## config.mk

```make
export PLATFORM = asap7
export DESIGN_NAME = pe_empty_ns_link
export DESIGN_NICKNAME = d
export VERILOG_FILES = /design/src/rtl/pe_ns_pkg.sv /design/src/rtl/pe_ns_fifo.sv /design/src/rtl/pe_empty_ns_link.sv
export SDC_FILE = /design/constraint.sdc
export NUM_CORES = 1
export LEC_CHECK = 0
export BUFFER_PORTS_ARGS = -buffer_cell BUFx2_ASAP7_75t_R
export CAP_MARGIN = 20
export CORE_MARGIN = 1.5
export CORE_UTILIZATION = 61
export CORNER = BC
export CTS_CLUSTER_DIAMETER = 30
export DETAILED_ROUTE_END_ITERATION = 16
export GPL_TIMING_DRIVEN = 0
export PLACE_DENSITY = 0.9
export SLEW_MARGIN = 25
export SYNTH_ARGS = -nofsm -noshare
export SYNTH_HDL_FRONTEND = slang
export SYNTH_SLANG_ARGS = --single-unit
```

## constraint.sdc

```tcl
# times in ps, capacitances in fF
create_clock -name clk -period 394 [get_ports clk]
set_input_delay 59.1 -clock clk [delete_from_list [all_inputs] [get_ports clk]]
set_output_delay 59.1 -clock clk [all_outputs]
set_load 0.5 [all_outputs]
```

## src/rtl/pe_ns_pkg.sv

```systemverilog
// rtl/pe_ns_pkg.sv - shared widths, depth and pointer-width helper for the N/S pass-through PE
package pe_ns_pkg;

  localparam int NS_DATA_WIDTH = 130;
  localparam int NS_FIFO_DEPTH = 2;
  localparam int NS_CNT_WIDTH  = 32;

  // Smallest w with 2**w >= depth, never below 1 so pointers always exist.
  function automatic int ptr_width(input int depth);
    int w;
    w = 1;
    for (int i = 1; i < 31; i++) begin
      if ((1 << i) < depth) w = i + 1;
    end
    return w;
  endfunction

endpackage

```

## src/rtl/pe_ns_fifo.sv

```systemverilog
// rtl/pe_ns_fifo.sv - register-array FIFO with push/pop/full/empty/head, sync active-low reset
module pe_ns_fifo
  import pe_ns_pkg::*;
#(
  parameter int WIDTH = NS_DATA_WIDTH,
  parameter int DEPTH = NS_FIFO_DEPTH
) (
  input  logic             clk,
  input  logic             reset,
  input  logic             push,
  input  logic [WIDTH-1:0] push_data,
  input  logic             pop,
  output logic [WIDTH-1:0] head,
  output logic             full,
  output logic             empty
);

  localparam int PW = ptr_width(DEPTH);
  localparam int CW = PW + 1;
  localparam logic [CW-1:0] FULL_CNT = CW'(DEPTH);

  logic [WIDTH-1:0] mem [DEPTH];
  logic [PW-1:0]    wr_ptr;
  logic [PW-1:0]    rd_ptr;
  logic [CW-1:0]    count;

  // Contents are cleared too so the head reads zero straight out of reset.
  always_ff @(posedge clk) begin
    if (!reset) begin
      wr_ptr <= '0;
      rd_ptr <= '0;
      count  <= '0;
      for (int i = 0; i < DEPTH; i++) mem[i] <= '0;
    end else begin
      if (push) begin
        mem[wr_ptr] <= push_data;
        wr_ptr      <= wr_ptr + 1'b1;
      end
      if (pop) rd_ptr <= rd_ptr + 1'b1;
      case ({push, pop})
        2'b10:   count <= count + 1'b1;
        2'b01:   count <= count - 1'b1;
        default: count <= count;
      endcase
    end
  end

  assign head  = mem[rd_ptr];
  assign full  = (count == FULL_CNT);
  assign empty = (count == '0);

endmodule

```

## src/rtl/pe_empty_ns_link.sv

```systemverilog
// rtl/pe_empty_ns_link.sv - N/S pass-through link PE; optional pop counters via PE_NS_WORD_CNT_EN
module pe_empty_ns_link
  import pe_ns_pkg::*;
#(
  parameter int NORTH_WIDTH = NS_DATA_WIDTH,
  parameter int SOUTH_WIDTH = NS_DATA_WIDTH,
  parameter int FIFO_DEPTH  = NS_FIFO_DEPTH,
  parameter int CNT_WIDTH   = NS_CNT_WIDTH
) (
  input  logic                   clk,
  input  logic                   reset,
  input  logic                   ap_start,
  input  logic [SOUTH_WIDTH-1:0] in_from_north,
  input  logic                   in_from_north_valid,
  output logic                   in_from_north_ready,
  output logic [SOUTH_WIDTH-1:0] out_to_south,
  output logic                   out_to_south_valid,
  input  logic                   out_to_south_ready,
  input  logic [NORTH_WIDTH-1:0] in_from_south,
  input  logic                   in_from_south_valid,
  output logic                   in_from_south_ready,
  output logic [NORTH_WIDTH-1:0] out_to_north,
  output logic                   out_to_north_valid,
  input  logic                   out_to_north_ready
`ifdef PE_NS_WORD_CNT_EN
  ,
  output logic [CNT_WIDTH-1:0]   north_cnt,
  output logic [CNT_WIDTH-1:0]   south_cnt
`endif
);

  if (FIFO_DEPTH < 2 || (FIFO_DEPTH & (FIFO_DEPTH - 1)) != 0) begin : g_bad_depth
    $error("FIFO_DEPTH must be a power of two and at least 2");
  end
  if (CNT_WIDTH < 1) begin : g_bad_cnt
    $error("CNT_WIDTH must be at least 1");
  end

  // Reset also masks the handshakes so nothing is offered while it is held.
  logic run;
  assign run = ap_start & reset;

  logic s_full, s_empty, s_push, s_pop;
  logic n_full, n_empty, n_push, n_pop;

  assign in_from_north_ready = run & ~s_full;
  assign out_to_south_valid  = run & ~s_empty;
  assign s_push = in_from_north_valid & in_from_north_ready;
  assign s_pop  = out_to_south_valid & out_to_south_ready;

  assign in_from_south_ready = run & ~n_full;
  assign out_to_north_valid  = run & ~n_empty;
  assign n_push = in_from_south_valid & in_from_south_ready;
  assign n_pop  = out_to_north_valid & out_to_north_ready;

  pe_ns_fifo #(
    .WIDTH (SOUTH_WIDTH),
    .DEPTH (FIFO_DEPTH)
  ) u_south_fifo (
    .clk       (clk),
    .reset     (reset),
    .push      (s_push),
    .push_data (in_from_north),
    .pop       (s_pop),
    .head      (out_to_south),
    .full      (s_full),
    .empty     (s_empty)
  );

  pe_ns_fifo #(
    .WIDTH (NORTH_WIDTH),
    .DEPTH (FIFO_DEPTH)
  ) u_north_fifo (
    .clk       (clk),
    .reset     (reset),
    .push      (n_push),
    .push_data (in_from_south),
    .pop       (n_pop),
    .head      (out_to_north),
    .full      (n_full),
    .empty     (n_empty)
  );

`ifdef PE_NS_WORD_CNT_EN
  // Pops cannot happen with ap_start low, so the counters hold then for free.
  always_ff @(posedge clk) begin
    if (!reset) begin
      north_cnt <= '0;
      south_cnt <= '0;
    end else begin
      if (n_pop) north_cnt <= north_cnt + 1'b1;
      if (s_pop) south_cnt <= south_cnt + 1'b1;
    end
  end
`endif

endmodule

```

* Word level (Yosys, flattened, before mapping)
Memory sizes are Yosys's and may differ from the RTL's. A register that Yosys moved wholly into a read port is not among the register bits. Index checks and enable logic that the tools add are counted.
Word-level totals: input bits 267, logic and storage cells 60, memories kept 2, output and inout bits 264, memory bits (writable) 520, register bits 8
Cells by class: muxes and demuxes 19, reduce and logical (&&, ||, !) cells 6, bitwise gates (word level) 13, equality and inequality tests 6, $add $sub $neg 8
Memories:
- u_north_fifo.mem | depth 2, width 130, rd ports 1, clocked after Yosys merged registers in 1, wr ports 2, RTL line pe_ns_fifo.sv:22 | logic [WIDTH-1:0] mem [DEPTH];
- u_south_fifo.mem | depth 2, width 130, rd ports 1, clocked after Yosys merged registers in 1, wr ports 2, RTL line pe_ns_fifo.sv:22
Operators by type and width (number):
- $mux W130 | 2
- $reduce_or A130 Y1 | 2
- $mux W1 | 15
- $and A1 B1 Y1 | 9
- $eq A2 B2 Y1 const B | 4
- $pmux W2 S2 | 2
- $add A1 B1 Y1 const B | 4
- $add A2 B1 Y2 const B | 2
- $eq A2 B1 Y1 const B | 2
- $logic_not A2 Y1 | 2
- $not A1 Y1 | 4
- $reduce_bool A2 Y1 | 2
- $sub A2 B1 Y2 const B | 2

* Longest topological paths before layout
Gate-level depths: netlist (run 1).
depth in word-level cells 9, gate-level depth with buffers 7, depth with buffers taken out 4

* Modules after synthesis
Synthesis (run 1) repeated with hierarchy kept, for this count alone.
Unflattened totals: cells, all modules 2663, area, all modules 347.529 µm²
Modules (own cells, without submodules):
- pe_ns_fifo | cells an instance 1325, area an instance 173.196 µm², instances 2, seq. area each 77.274 µm²
- pe_empty_ns_link | cells an instance 13, area an instance 1.137 µm², instances 1, seq. area each 0.000 µm²

* Worst setup path after synthesis (run 1)
OpenSTA, ideal clock, no wires.
path type input port to output port, start point input port reset, end point output port in_from_north_ready, setup slack 197.6 ps, data required time 334.9 ps, arrival time 137.3 ps, stages on the path 4, buffers on the path 3, path through BUFx3 -> BUFx2 -> BUFx2 -> AND3x1
Between the ends: word-level cells in the longest chain between the ends 2
Ends and longest elaborated chain:
- start: declaration | RTL line pe_empty_ns_link.sv:11 | input logic reset,
- $and A1 B1 Y1 | RTL line pe_empty_ns_link.sv:41 | assign run = ap_start & reset;
- $and A1 B1 Y1 | RTL line pe_empty_ns_link.sv:46 | assign in_from_north_ready = run & ~s_full;
- end: declaration | RTL line pe_empty_ns_link.sv:15 | output logic in_from_north_ready,
No other way between the ends.

==> flow_metrics.py, run 1 <==
metrics = {
    "outcome": {
        "status": "completed",
    },
    "setup_path": {
        "worst_setup_path_end_kind": "output port",
        "r2r_cells": 6,
        "reg2reg_slack_ps": 188,
        "reg2reg_from": "u_north_fifo.count[1]",
        "r2r_end": "u_north_fifo.mem[1][65]",
        "crit_family": "buffers and inverters",
        "required_ps": 335,
        "crit_buf_inv": 4,
        "crit_path_max_incr_delay_ps": 38,
        "cpMaxStageDelayCell": "BUFx2",
        "crit_chain": "BUFx2 > BUFx2 > BUFx2 > NAND2x1 > OA21x2 > BUFx2",
        "worst-path-stages": 6,
        "worst_ep_arrival_time_ps": 257,
        "cp-start-kind": "register",
        "path_class": "reg2out",
        "path_max_fanout": 10,
        "timing.critical_path.mode_cell": "BUFx2",
    },
    "timing": {
        "fin_crit_sh_pct": 80.3,
        "setup_viol": 0,
        "rsz0062_at_grt": "false",
        "slew_headroom_pct": 83.4,
        "max_clock_freq_ghz": 3.16,
        "tns_ps": 0,
        "hold_viol_final": 0,
        "fin_skew_ps": 8.18,
        "min_period_ps": 316,
        "drv_slew": 0,
        "timing.hold.ws_ps": 5.57,
        "worst_slew_pin_slew_ps": 53.2,
        "fin_ws_ps": 77.8,
    },
    "drt": {
        "drtIter0Drc": 805,
        "vias_per_cell": 7.77,
        "ant_nets": 0,
        "totalWireLength_um": 10100,
        "wl_per_cell_um": 2.56,
        "dr.pass1.iters": 4,
        "drcViolationCount": 0,
        "num_vias": 30700,
    },
    "synthesis": {
        "yosys.area.top_type": "DFFHQNx1",
        "syn_area_um2": 356,
        "synth_top_area_share_pct": 43.4,
        "seq_area_frac_synth_pct": 43.4,
        "yosys_warnings": 1,
        "syn_avg_cell_area_um2": 0.121,
        "synthTopCellsByArea": "DFFHQNx1 (43%), AO21x1 (9.6%), OA211x2 (8.6%)",
        "ys_types": 22,
        "netlist_instances": 2937,
        "synth_nets": 3204,
        "ys_ff_latch": 530,
    },
    "finish": {
        "finish.net_count": 4023,
        "drive_above_1_share_pct": 47.3,
        "syn2layout_area_growth_pct": 21.0,
        "diodes": 0,
    },
    "floorplan": {
        "initial_core_util_pct": 61.4,
        "die_area_um2": 738,
        "ios": 531,
        "die_x_um": 27.2,
        "core_um2": 580,
        "rows": 89,
        "die_h_um": 27.2,
    },
    "global_routing": {
        "grt_usage_pct": 15.7,
        "grt-ovfl-total": 0,
        "grt_max_degree": 27,
        "grt_pass1_wl_um": 15000,
        "grt_pass1_vias": 28300,
    },
    "power": {
        "p_comb_share_pct": 18.8,
        "seqPwrFrac_pct": 47.8,
        "p_leak_uw": 0.305,
        "p_sw_share_pct": 25.7,
        "p_int_uw": 3410,
        "p_sw_uw": 1180,
        "fin_total_pwr_uw": 4600,
        "vdd_drop_max_uv": 4400,
        "p_per_area_nw_per_um2": 10700,
        "power.share.clock_pct": 33.4,
    },
    "cts": {
        "h-tree-depth": 1,
        "cts_buffers": 27,
        "clk_latency_ps": 76,
        "root_buffer": "BUFx8",
        "clockBufferDepth": 3,
        "path_clk_slew_ps": 19,
        "cts.sinks": 530,
        "cts_resized": 0,
        "cts_tree": "done",
    },
    "min_path": {
        "hold_depth": 3,
        "min_from": "out_to_north_ready",
        "hold_path.class": "in2reg",
        "worstHoldEndpoint": "u_north_fifo.count[1]",
    },
    "place": {
        "gp_congestion": 0.609,
        "dp_hpwl_um": 7170,
        "portBuffers": 530,
        "dp_worst_setup_slack_ps": 135,
    },
    "run": {
        "maxCapViolCount": 0,
    },
}
## cell type report
cell class / instances / area (um2)
well taps: 178 / 5.19
repair buffers: 790 / 57.6
clock inverters: 7 / 0.991
multi-input cells: 1616 / 156
flip-flops and latches: 530 / 155
clock buffers: 39 / 11.0
inverters: 529 / 23.2
plain buffers: 262 / 22.7
fillers: 2478 / 149
## worst reg2reg max path, stage by stage, from the launching register on
cell and delay [ps]:
DFFHQNx1 50, INVx2 18, AOI21x1 15, AND3x1 30, BUFx3 31, BUFx6f 31, AO21x2 19
## per-layer routing
metal  vias up  GRT usage, %  wire [um]
M1       11300             -          -
M2       15900          33.0       2980
M7           -             0          0
M5          16          3.88        459
M3        3082          33.2       4960
M6           0             0         10
M4         476          6.04       1710
## flip-flops by register name, indices dropped and copies added (netlist names), named ones only
register,count
u_south_fifo.count,2
u_south_fifo.wr_ptr,1
u_south_fifo.rd_ptr,1
u_north_fifo.wr_ptr,1
u_north_fifo.mem,260
u_north_fifo.rd_ptr,1
u_north_fifo.count,2
u_south_fifo.mem,260
## how the worst max path moves through the flow
stage	startpoint	endpoint	slack, ps
6_report	register	out_to_south[124]	78
5_1_grt	register	out_to_south[124]	74
4_1_cts	register	out_to_south[124]	84
3_5_place_dp	reset	out_to_south_valid	135
3_3_place_gp	reset	in_from_north_ready	137
2_1_floorplan	reset	in_from_north_ready	198
## synth_stat cells
cell type / count
AO211x2: 2
OA21x2: 260
BUFx4f: 2
XNOR2x2: 4
NOR2x2: 2
BUFx6f: 31
XOR2x2: 2
INVx2: 2
BUFx3: 58
AND3x1: 268
BUFx12f: 2
BUFx2: 169
OA211x2: 262
NAND2x1: 266
AND2x2: 8
AO21x2: 139
NAND2x2: 4
INVx1: 527
OR3x1: 2
AOI21x1: 4
AO21x1: 393
DFFHQNx1: 530
## power groups by stage
| stage | clock network [uW] | logic (uW) | registers [uW] |
|---|---|---|---|
| 6_report | 1530 | 862 | 2200 |
| 5_1_grt | 1580 | 891 | 2200 |
| 4_1_cts | 1530 | 852 | 2200 |
| 3_5_place_dp | 0 | 788 | 2270 |
| 3_3_place_gp | 0 | 781 | 2270 |
| 2_1_floorplan | 0 | 512 | 2260 |
## kinds of logic (layout without fill, tap and decap cells)
kind of cell	after synthesis	after routing	share of synthesized area, %
AO/OA/AOI/OAI	1060	1060	29.9
buffers and inverters	791	1627	12.9
AND/OR/NAND/NOR	550	550	13.6
flip-flops	530	530	43.4
XOR/XNOR	6	6	0.270
## through the flow
step	util, %	instances	instance area [um2]
final	74.3	3951	431
after global routing	74.3	3951	431
after CTS	74.3	3950	431
after detailed placement	69.0	3645	400
after global placement	69.0	3645	400
after floorplan	-	2937	356
## placed cells by master (no fill, tap or decap), types with 8 or more instances in the layout
cell type	synthesis	final
BUFx6f	31	31
AO21x2	139	139
NAND2x1	266	266
OA21x2	260	260
BUFx2	169	961
BUFx16f	0	24
AND3x1	268	268
AO21x1	393	393
INVx1	527	527
AND2x2	8	8
OA211x2	262	262
BUFx3	58	58
DFFHQNx1	530	530
## timing repair
action | CTS | global route
setup endpoints to repair | 0 | 0
hold buffers | 259 | 1
setup buffers | 0 | 0
hold endpoints to repair | 509 | 2
No activity file was read; power rests on OpenSTA's default activity.
==> run 2, diff against run 1 <==
--- a/config.mk
+++ b/config.mk
@@ -8,12 +8,12 @@
 export BUFFER_PORTS_ARGS = -buffer_cell BUFx2_ASAP7_75t_R
 export CAP_MARGIN = 20
 export CORE_MARGIN = 1.5
-export CORE_UTILIZATION = 61
+export CORE_UTILIZATION = 51
 export CORNER = BC
 export CTS_CLUSTER_DIAMETER = 30
 export DETAILED_ROUTE_END_ITERATION = 16
 export GPL_TIMING_DRIVEN = 0
-export PLACE_DENSITY = 0.9
+export PLACE_DENSITY = 0.8
 export SLEW_MARGIN = 25
 export SYNTH_ARGS = -nofsm -noshare
 export SYNTH_HDL_FRONTEND = slang
==> constraint.sdc (replaced) <==
# times in ps, capacitances in fF
create_clock -name clk -period 260 [get_ports clk]
set_input_delay 39 -clock clk [delete_from_list [all_inputs] [get_ports clk]]
set_output_delay 39 -clock clk [all_outputs]
set_load 0.5 [all_outputs]
==> run 2 against run 1 <==
  * The flow now finishes with violations (setup timing)
  * Register-to-register slack worse by 150 ps
  * Clock-buffer cell count is 3 higher
  * Final cell count is 19% higher
  * Via count is 10% higher
  * Sequential cell count stayed put
==> flow_metrics.py, run 2 (synthesis gave the netlist of run 1 again) <==
metrics = {
    "floorplan": {
        "die_h_um": 29.4,
        "rows": 97,
        "die_area_um2": 866,
        "initial_core_util_pct": 51.5,
        "ios": 531,
        "core_um2": 692,
        "die_x_um": 29.4,
    },
    "setup_path": {
        "reg2reg_slack_ps": 37,
        "cpMaxStageDelayCell": "DFFHQNx1",
        "timing.critical_path.mode_cell": "BUFx6f",
        "cp-start-kind": "register",
        "crit_chain": "BUFx6f > BUFx6f > BUFx6f > OA21x2 > BUFx2",
        "path_max_fanout": 10,
        "crit_buf_inv": 4,
        "required_ps": 221,
        "path_class": "reg2out",
        "worst_setup_path_end_kind": "output port",
        "crit_path_max_incr_delay_ps": 39,
        "worst_ep_arrival_time_ps": 227,
        "crit_family": "buffers and inverters",
    },
    "drt": {
        "ant_nets": 0,
        "wl_per_cell_um": 2.40,
        "totalWireLength_um": 11300,
        "num_vias": 33800,
        "drcViolationCount": 0,
        "dr.pass1.iters": 4,
        "vias_per_cell": 7.17,
        "drtIter0Drc": 734,
    },
    "place": {
        "dp_hpwl_um": 7140,
        "gp_congestion": 0.574,
        "dp_worst_setup_slack_ps": 39.8,
        "portBuffers": 530,
        "placed_cell_area_um2": 402,
        "place_inst": 3710,
    },
    "timing": {
        "hold_viol_final": 0,
        "fin_skew_ps": 9.25,
        "rsz0062_at_grt": "true",
        "drv_slew": 0,
        "worst_slew_pin_slew_ps": 59.8,
        "slew_headroom_pct": 81.3,
        "max_clock_freq_ghz": 3.77,
        "fin_ws_ps": -5.50,
        "setup_viol": 118,
        "fin_crit_sh_pct": 102,
        "min_period_ps": 265,
    },
    "finish": {
        "diodes": 0,
        "drive_above_1_share_pct": 55.7,
        "fin_area_um2": 489,
        "largestRegisters": "u_north_fifo.mem x260, u_south_fifo.mem x260",
        "final_cell_mix": "BUFx2 (1585), DFFHQNx1 (530), INVx1 (527)",
        "syn2layout_area_growth_pct": 37.3,
        "layout_commonest_cell": "BUFx2",
        "finish.net_count": 4719,
        "finalNonFillerCells": 4713,
    },
    "run": {
        "maxCapViolCount": 0,
    },
    "min_path": {
        "hold_path.class": "in2reg",
    },
    "cts": {
        "h-tree-depth": 1,
        "root_buffer": "BUFx8",
        "clk_latency_ps": 77,
        "cts.sinks": 530,
        "cts_buffers": 27,
        "cts_tree": "done",
        "clockBufferDepth": 3,
        "path_clk_slew_ps": 16,
    },
    "power": {
        "p_leak_uw": 0.354,
        "fin_total_pwr_uw": 7180,
        "vdd_drop_max_uv": 8960,
        "p_per_area_nw_per_um2": 14700,
    },
    "global_routing": {
        "grt_max_degree": 26,
        "grt-ovfl-total": 0,
        "grt_pass1_vias": 29800,
        "grt_usage_pct": 14.3,
        "grt_pass1_wl_um": 16000,
    },
    "outcome": {
        "violations": "setup timing",
        "status": "finished with violations",
    },
}
## run 2: cell types whose count changed in the layout (fill, tap and decap cells not counted), moves of 12 or more
cell,previous run,this run
NAND2x1,266,254
NAND2x2,4,16
BUFx2,961,1585
BUFx3,58,87
BUFx6f,31,49
BUFx12f,2,20
## run 2: path summary, 6_finish.rpt
| path | from | endpoint | depth (start not counted) |
|---|---|---|---|
| hold reg to reg | u_south_fifo.mem[0][67] | u_south_fifo.mem[0][67] | 3 |
| hold / removal | in_from_north[63] | u_south_fifo.mem[0][63] | 4 |
| setup / recovery | register | out_to_north[22] | 5 |
| setup reg to reg | u_north_fifo.count[1] | u_north_fifo.mem[1][51] | 7 |
## run 2: through the flow
step | utilization, % | hold slack [ps] | TNS (ps)
floorplan | - | 42.6 | 0
global placement | 58.1 | 54.4 | 0
detailed placement | 58.1 | 54.7 | 0
CTS | 68.4 | -24.3 | -96.8
global route | 70.7 | -1.36 | -1873
finish | 70.7 | 2.86 | -258
## run 2: layout make-up
type / instances / area (um2)
Timing Repair Buffer: 1486 / 109
Fill cell: 2955 / 202
Clock buffer: 42 / 10.9
Tap cell: 243 / 7.09
Inverter: 529 / 23.2
Clock inverter: 5 / 0.394
Buffer: 262 / 27.3
Multi-Input combinational cell: 1616 / 157
Sequential cell: 530 / 155
## run 2: worst register-to-register path: stages, from the launching register on
cell and delay (ps):
DFFHQNx1 50, INVx2 17, AOI21x1 15, AND3x1 31, BUFx3 30, BUFx6f 36
AO21x1 18, BUFx2 14
## run 2: layer usage
| metal | up-vias | track usage (%) | wire length, um |
|---|---|---|---|
| M1 | 12700 | - | - |
| M3 | 3050 | 30.3 | 5580 |
| M2 | 17600 | 30.3 | 3490 |
| M4 | 479 | 5.74 | 1720 |
| M6 | 2 | 0 | 7 |
| M7 | - | 0.0645 | 5 |
| M5 | 12 | 3.40 | 490 |
## run 2: repair_timing
action / in CTS / in global routing
setup endpoints to repair: 260 / 256
gates resized for setup: 119 / 55
hold buffers: 755 / 192
gates cloned: 7 / 0
hold endpoints to repair: 522 / 139
setup buffers: 2 / 0
## run 2: power by group
group | internal (uW) | leakage [uW] | switching [uW]
sequential | 3260 | 0.0870 | 77.5
combinational | 893 | 0.256 | 679
clock | 1180 | 0.0110 | 1100
total | 5330 | 0.354 | 1850
==> run 3, diff against run 2 <==
--- a/config.mk
+++ b/config.mk
@@ -5,15 +5,16 @@
 export SDC_FILE = /design/constraint.sdc
 export NUM_CORES = 1
 export LEC_CHECK = 0
+export ABC_AREA = 1
 export BUFFER_PORTS_ARGS = -buffer_cell BUFx2_ASAP7_75t_R
 export CAP_MARGIN = 20
 export CORE_MARGIN = 1.5
-export CORE_UTILIZATION = 51
+export CORE_UTILIZATION = 60
 export CORNER = BC
 export CTS_CLUSTER_DIAMETER = 30
 export DETAILED_ROUTE_END_ITERATION = 16
 export GPL_TIMING_DRIVEN = 0
-export PLACE_DENSITY = 0.8
+export PLACE_DENSITY = 0.89
 export SLEW_MARGIN = 25
 export SYNTH_ARGS = -nofsm -noshare
 export SYNTH_HDL_FRONTEND = slang
==> constraint.sdc (replaced) <==
# times in ps, capacitances in fF
create_clock -name clk -period 340 [get_ports clk]
set_input_delay 51 -clock clk [delete_from_list [all_inputs] [get_ports clk]]
set_output_delay 51 -clock clk [all_outputs]
set_load 0.5 [all_outputs]
==> run 3 against run 2 <==
  * The flow now finishes without violations
  * Final cell count decreased by 26%
  * Register-to-register slack improved by 46 ps
  * Utilization grew 6.9 points
  * Sequential power decreased by 23%
  * Combinational power decreased by 53%
  * Critical endpoint is now out_to_south[76]
  * Largest cell class is now sequential cells
==> flow_metrics.py, run 3 <==
metrics = {
    "outcome": {
        "status": "completed",
    },
    "synthesis": {
        "synth_top_area_share_pct": 48.5,
        "synth_nets": 2595,
        "synth_common_cells": "INVx1 (532), DFFHQNx1 (530), OAI22x1 (520)",
        "ys.flop_type": "DFFHQNx1",
        "synthTopCellsByArea": "DFFHQNx1 (48%), OAI22x1 (24%), NOR2x1 (7.6%)",
        "ys_types": 19,
        "syn_avg_cell_area_um2": 0.137,
        "synthArstFlopShare_pct": 0,
        "seq_area_frac_synth_pct": 48.5,
        "syn_area_um2": 319,
        "netlist_instances": 2328,
        "yosys_warnings": 1,
        "ys_ff_latch": 530,
        "yosysMostFrequentCell": "INVx1",
        "yosys.area.top_type": "DFFHQNx1",
    },
    "global_routing": {
        "busiest_layer": "M3",
        "grt.m3_usage_pct": 32.4,
        "use_m4_pct": 5.14,
        "grt-ovfl-total": 0,
        "grt_usage_pct": 15.1,
        "grt_max_degree": 28,
        "grt_pass1_wl_um": 13300,
        "grt_use_m2_pct": 31.0,
        "grt_pass1_vias": 24500,
    },
    "power": {
        "power.share.clock_pct": 34.6,
        "p_sw_uw": 1330,
        "p_comb_share_pct": 14.6,
        "p_leak_uw": 0.225,
        "vdd_drop_max_uv": 5400,
        "p_int_uw": 3700,
        "p_sw_share_pct": 26.4,
        "p_per_area_nw_per_um2": 12400,
        "seqPwrFrac_pct": 50.8,
    },
    "finish": {
        "diodes": 0,
        "largestRegisters": "u_north_fifo.mem x260, u_south_fifo.mem x260",
        "layout_commonest_cell": "BUFx2",
        "finish.net_count": 3580,
        "drive_above_1_share_pct": 35.9,
        "syn2layout_area_growth_pct": 27.1,
        "post-route-util_pct": 77.7,
        "nFillCells": 1879,
        "final_cell_mix": "BUFx2 (1090), INVx1 (532), DFFHQNx1 (530)",
    },
    "timing": {
        "min_period_ps": 310,
        "slew_headroom_pct": 82.8,
        "worst_slew_pin_slew_ps": 55.2,
        "drv_slew": 0,
        "tns_ps": 0,
        "fin_skew_ps": 8.50,
        "fin_crit_sh_pct": 91.3,
        "max_clock_freq_ghz": 3.22,
        "rsz0062_at_grt": "false",
        "hold_viol_final": 0,
        "setup_viol": 0,
    },
    "cts": {
        "cts.sinks": 530,
        "cts_setup_buffers": 0,
        "clk_latency_ps": 76,
        "h-tree-depth": 1,
        "path_clk_slew_ps": 16,
        "cts_resized": 0,
        "root_buffer": "BUFx8",
        "hold_buffers": 408,
        "cts_buffers": 27,
        "cts_tree": "done",
        "clockBufferDepth": 3,
    },
    "setup_path": {
        "cp-start-kind": "register",
        "required_ps": 289,
        "path_class": "reg2out",
        "worst_ep_arrival_time_ps": 259,
        "path_max_fanout": 10,
        "worst_setup_path_end_kind": "output port",
    },
    "floorplan": {
        "die_area_um2": 679,
        "die_h_um": 26.1,
        "rows": 84,
        "ios": 531,
        "core_um2": 522,
        "initial_core_util_pct": 61.1,
        "die_x_um": 26.1,
    },
    "drt": {
        "dr.pass1.iters": 4,
        "wl_m2_um": 2680,
        "m4WireLength_um": 1300,
        "drcViolationCount": 0,
        "drtIter0Drc": 476,
        "vias_per_cell": 7.45,
        "wl_per_cell_um": 2.57,
        "ant_nets": 0,
        "wl_m3_um": 4480,
        "totalWireLength_um": 9000,
        "num_vias": 26100,
    },
    "place": {
        "dp_hpwl_um": 6080,
        "portBuffers": 529,
        "gp_congestion": 0.586,
    },
    "run": {
        "maxCapViolCount": 0,
    },
    "min_path": {
        "hold_path.class": "in2reg",
    },
}
[run 3: cell count changes after synthesis, moves of 40 or more]
| cell | before | now |
|---|---|---|
| OAI22x1 | 0 | 520 |
| NOR2x1 | 0 | 276 |
| AND3x1 | 268 | 0 |
| OA211x2 | 262 | 0 |
| NAND2x1 | 266 | 8 |
| OA21x2 | 260 | 6 |
| AO21x2 | 139 | 0 |
| AO21x1 | 393 | 260 |
| BUFx2 | 169 | 129 |
[run 3: final timing paths]
| kind | cells after the start | slack [ps] | start | endpoint |
|---|---|---|---|---|
| max | 6 | 30 | register | out_to_south[76] |
| min | 4 | 2 | in_from_south[95] | u_north_fifo.mem[0][95] |
| max reg2reg | 8 | 83 | u_north_fifo.count[0] | u_north_fifo.mem[1][111] |
| min reg2reg | 1 | 34 | u_south_fifo.mem[0][94] | u_south_fifo.mem[0][94] |
[run 3: logic make-up (layout without fill, tap and decap cells)]
logic type                count (synthesis)  in the layout  share of synthesized area (%)
AOI/OAI and AO/OA                       794            794                           31.4
DFF                                     530            530                           48.5
xor gates and xnor gates                  4              4                          0.201
buffers and inverters                   703           1709                           11.5
and+or+nand+nor                         297            297                           8.42
[run 3: stage by stage]
stage	hold WS [ps]	total power, uW	area [um2]	worst slack (ps)	instances
finish	2.44	5030	405	29.5	3502
global route	-0.688	5110	405	23.7	3502
CTS	0.00880	5010	404	36.3	3483
detailed placement	34.3	3250	362	79.0	3025
global placement	34.0	3240	362	78.5	3025
floorplan	33.4	3020	319	112	2328
[run 3: power groups by stage]
stage                     clock, uW  combinational (uW)  sequential (uW)
final                          1740                 737             2560
after global routing           1790                 761             2560
after CTS                      1730                 716             2560
after detailed placement          0                 610             2640
after global placement            0                 605             2630
after floorplan                   0                 393             2630
[run 3: final cells by class]
type                       instances  area, um2  share of cell area, %
buffer                           171       13.4                   3.31
clock buffer                      40       10.3                   2.54
clock inverter                    10       1.46                  0.360
inverter                         532       23.3                   5.74
multi-input combinational       1095        128                   31.5
sequential                       530        155                   38.1
tap                              168       4.90                   1.21
timing repair buffer             956       69.7                   17.2
[run 3: per-layer routing]
layer / part of all wire [%] / up-vias
M3: 50 / 2396
M2: 30 / 13600
M7: 0.022 / -
M6: 0 / 4
M1: - / 9588
M4: 14 / 470
M5: 6.1 / 6
[run 3: worst max-delay path: stages, from the launching register on]
cell,delay (ps)
DFFHQNx1,36
BUFx2,23
BUFx2,30
BUFx2,37
NOR2x1,14
AO21x1,19
BUFx2,14
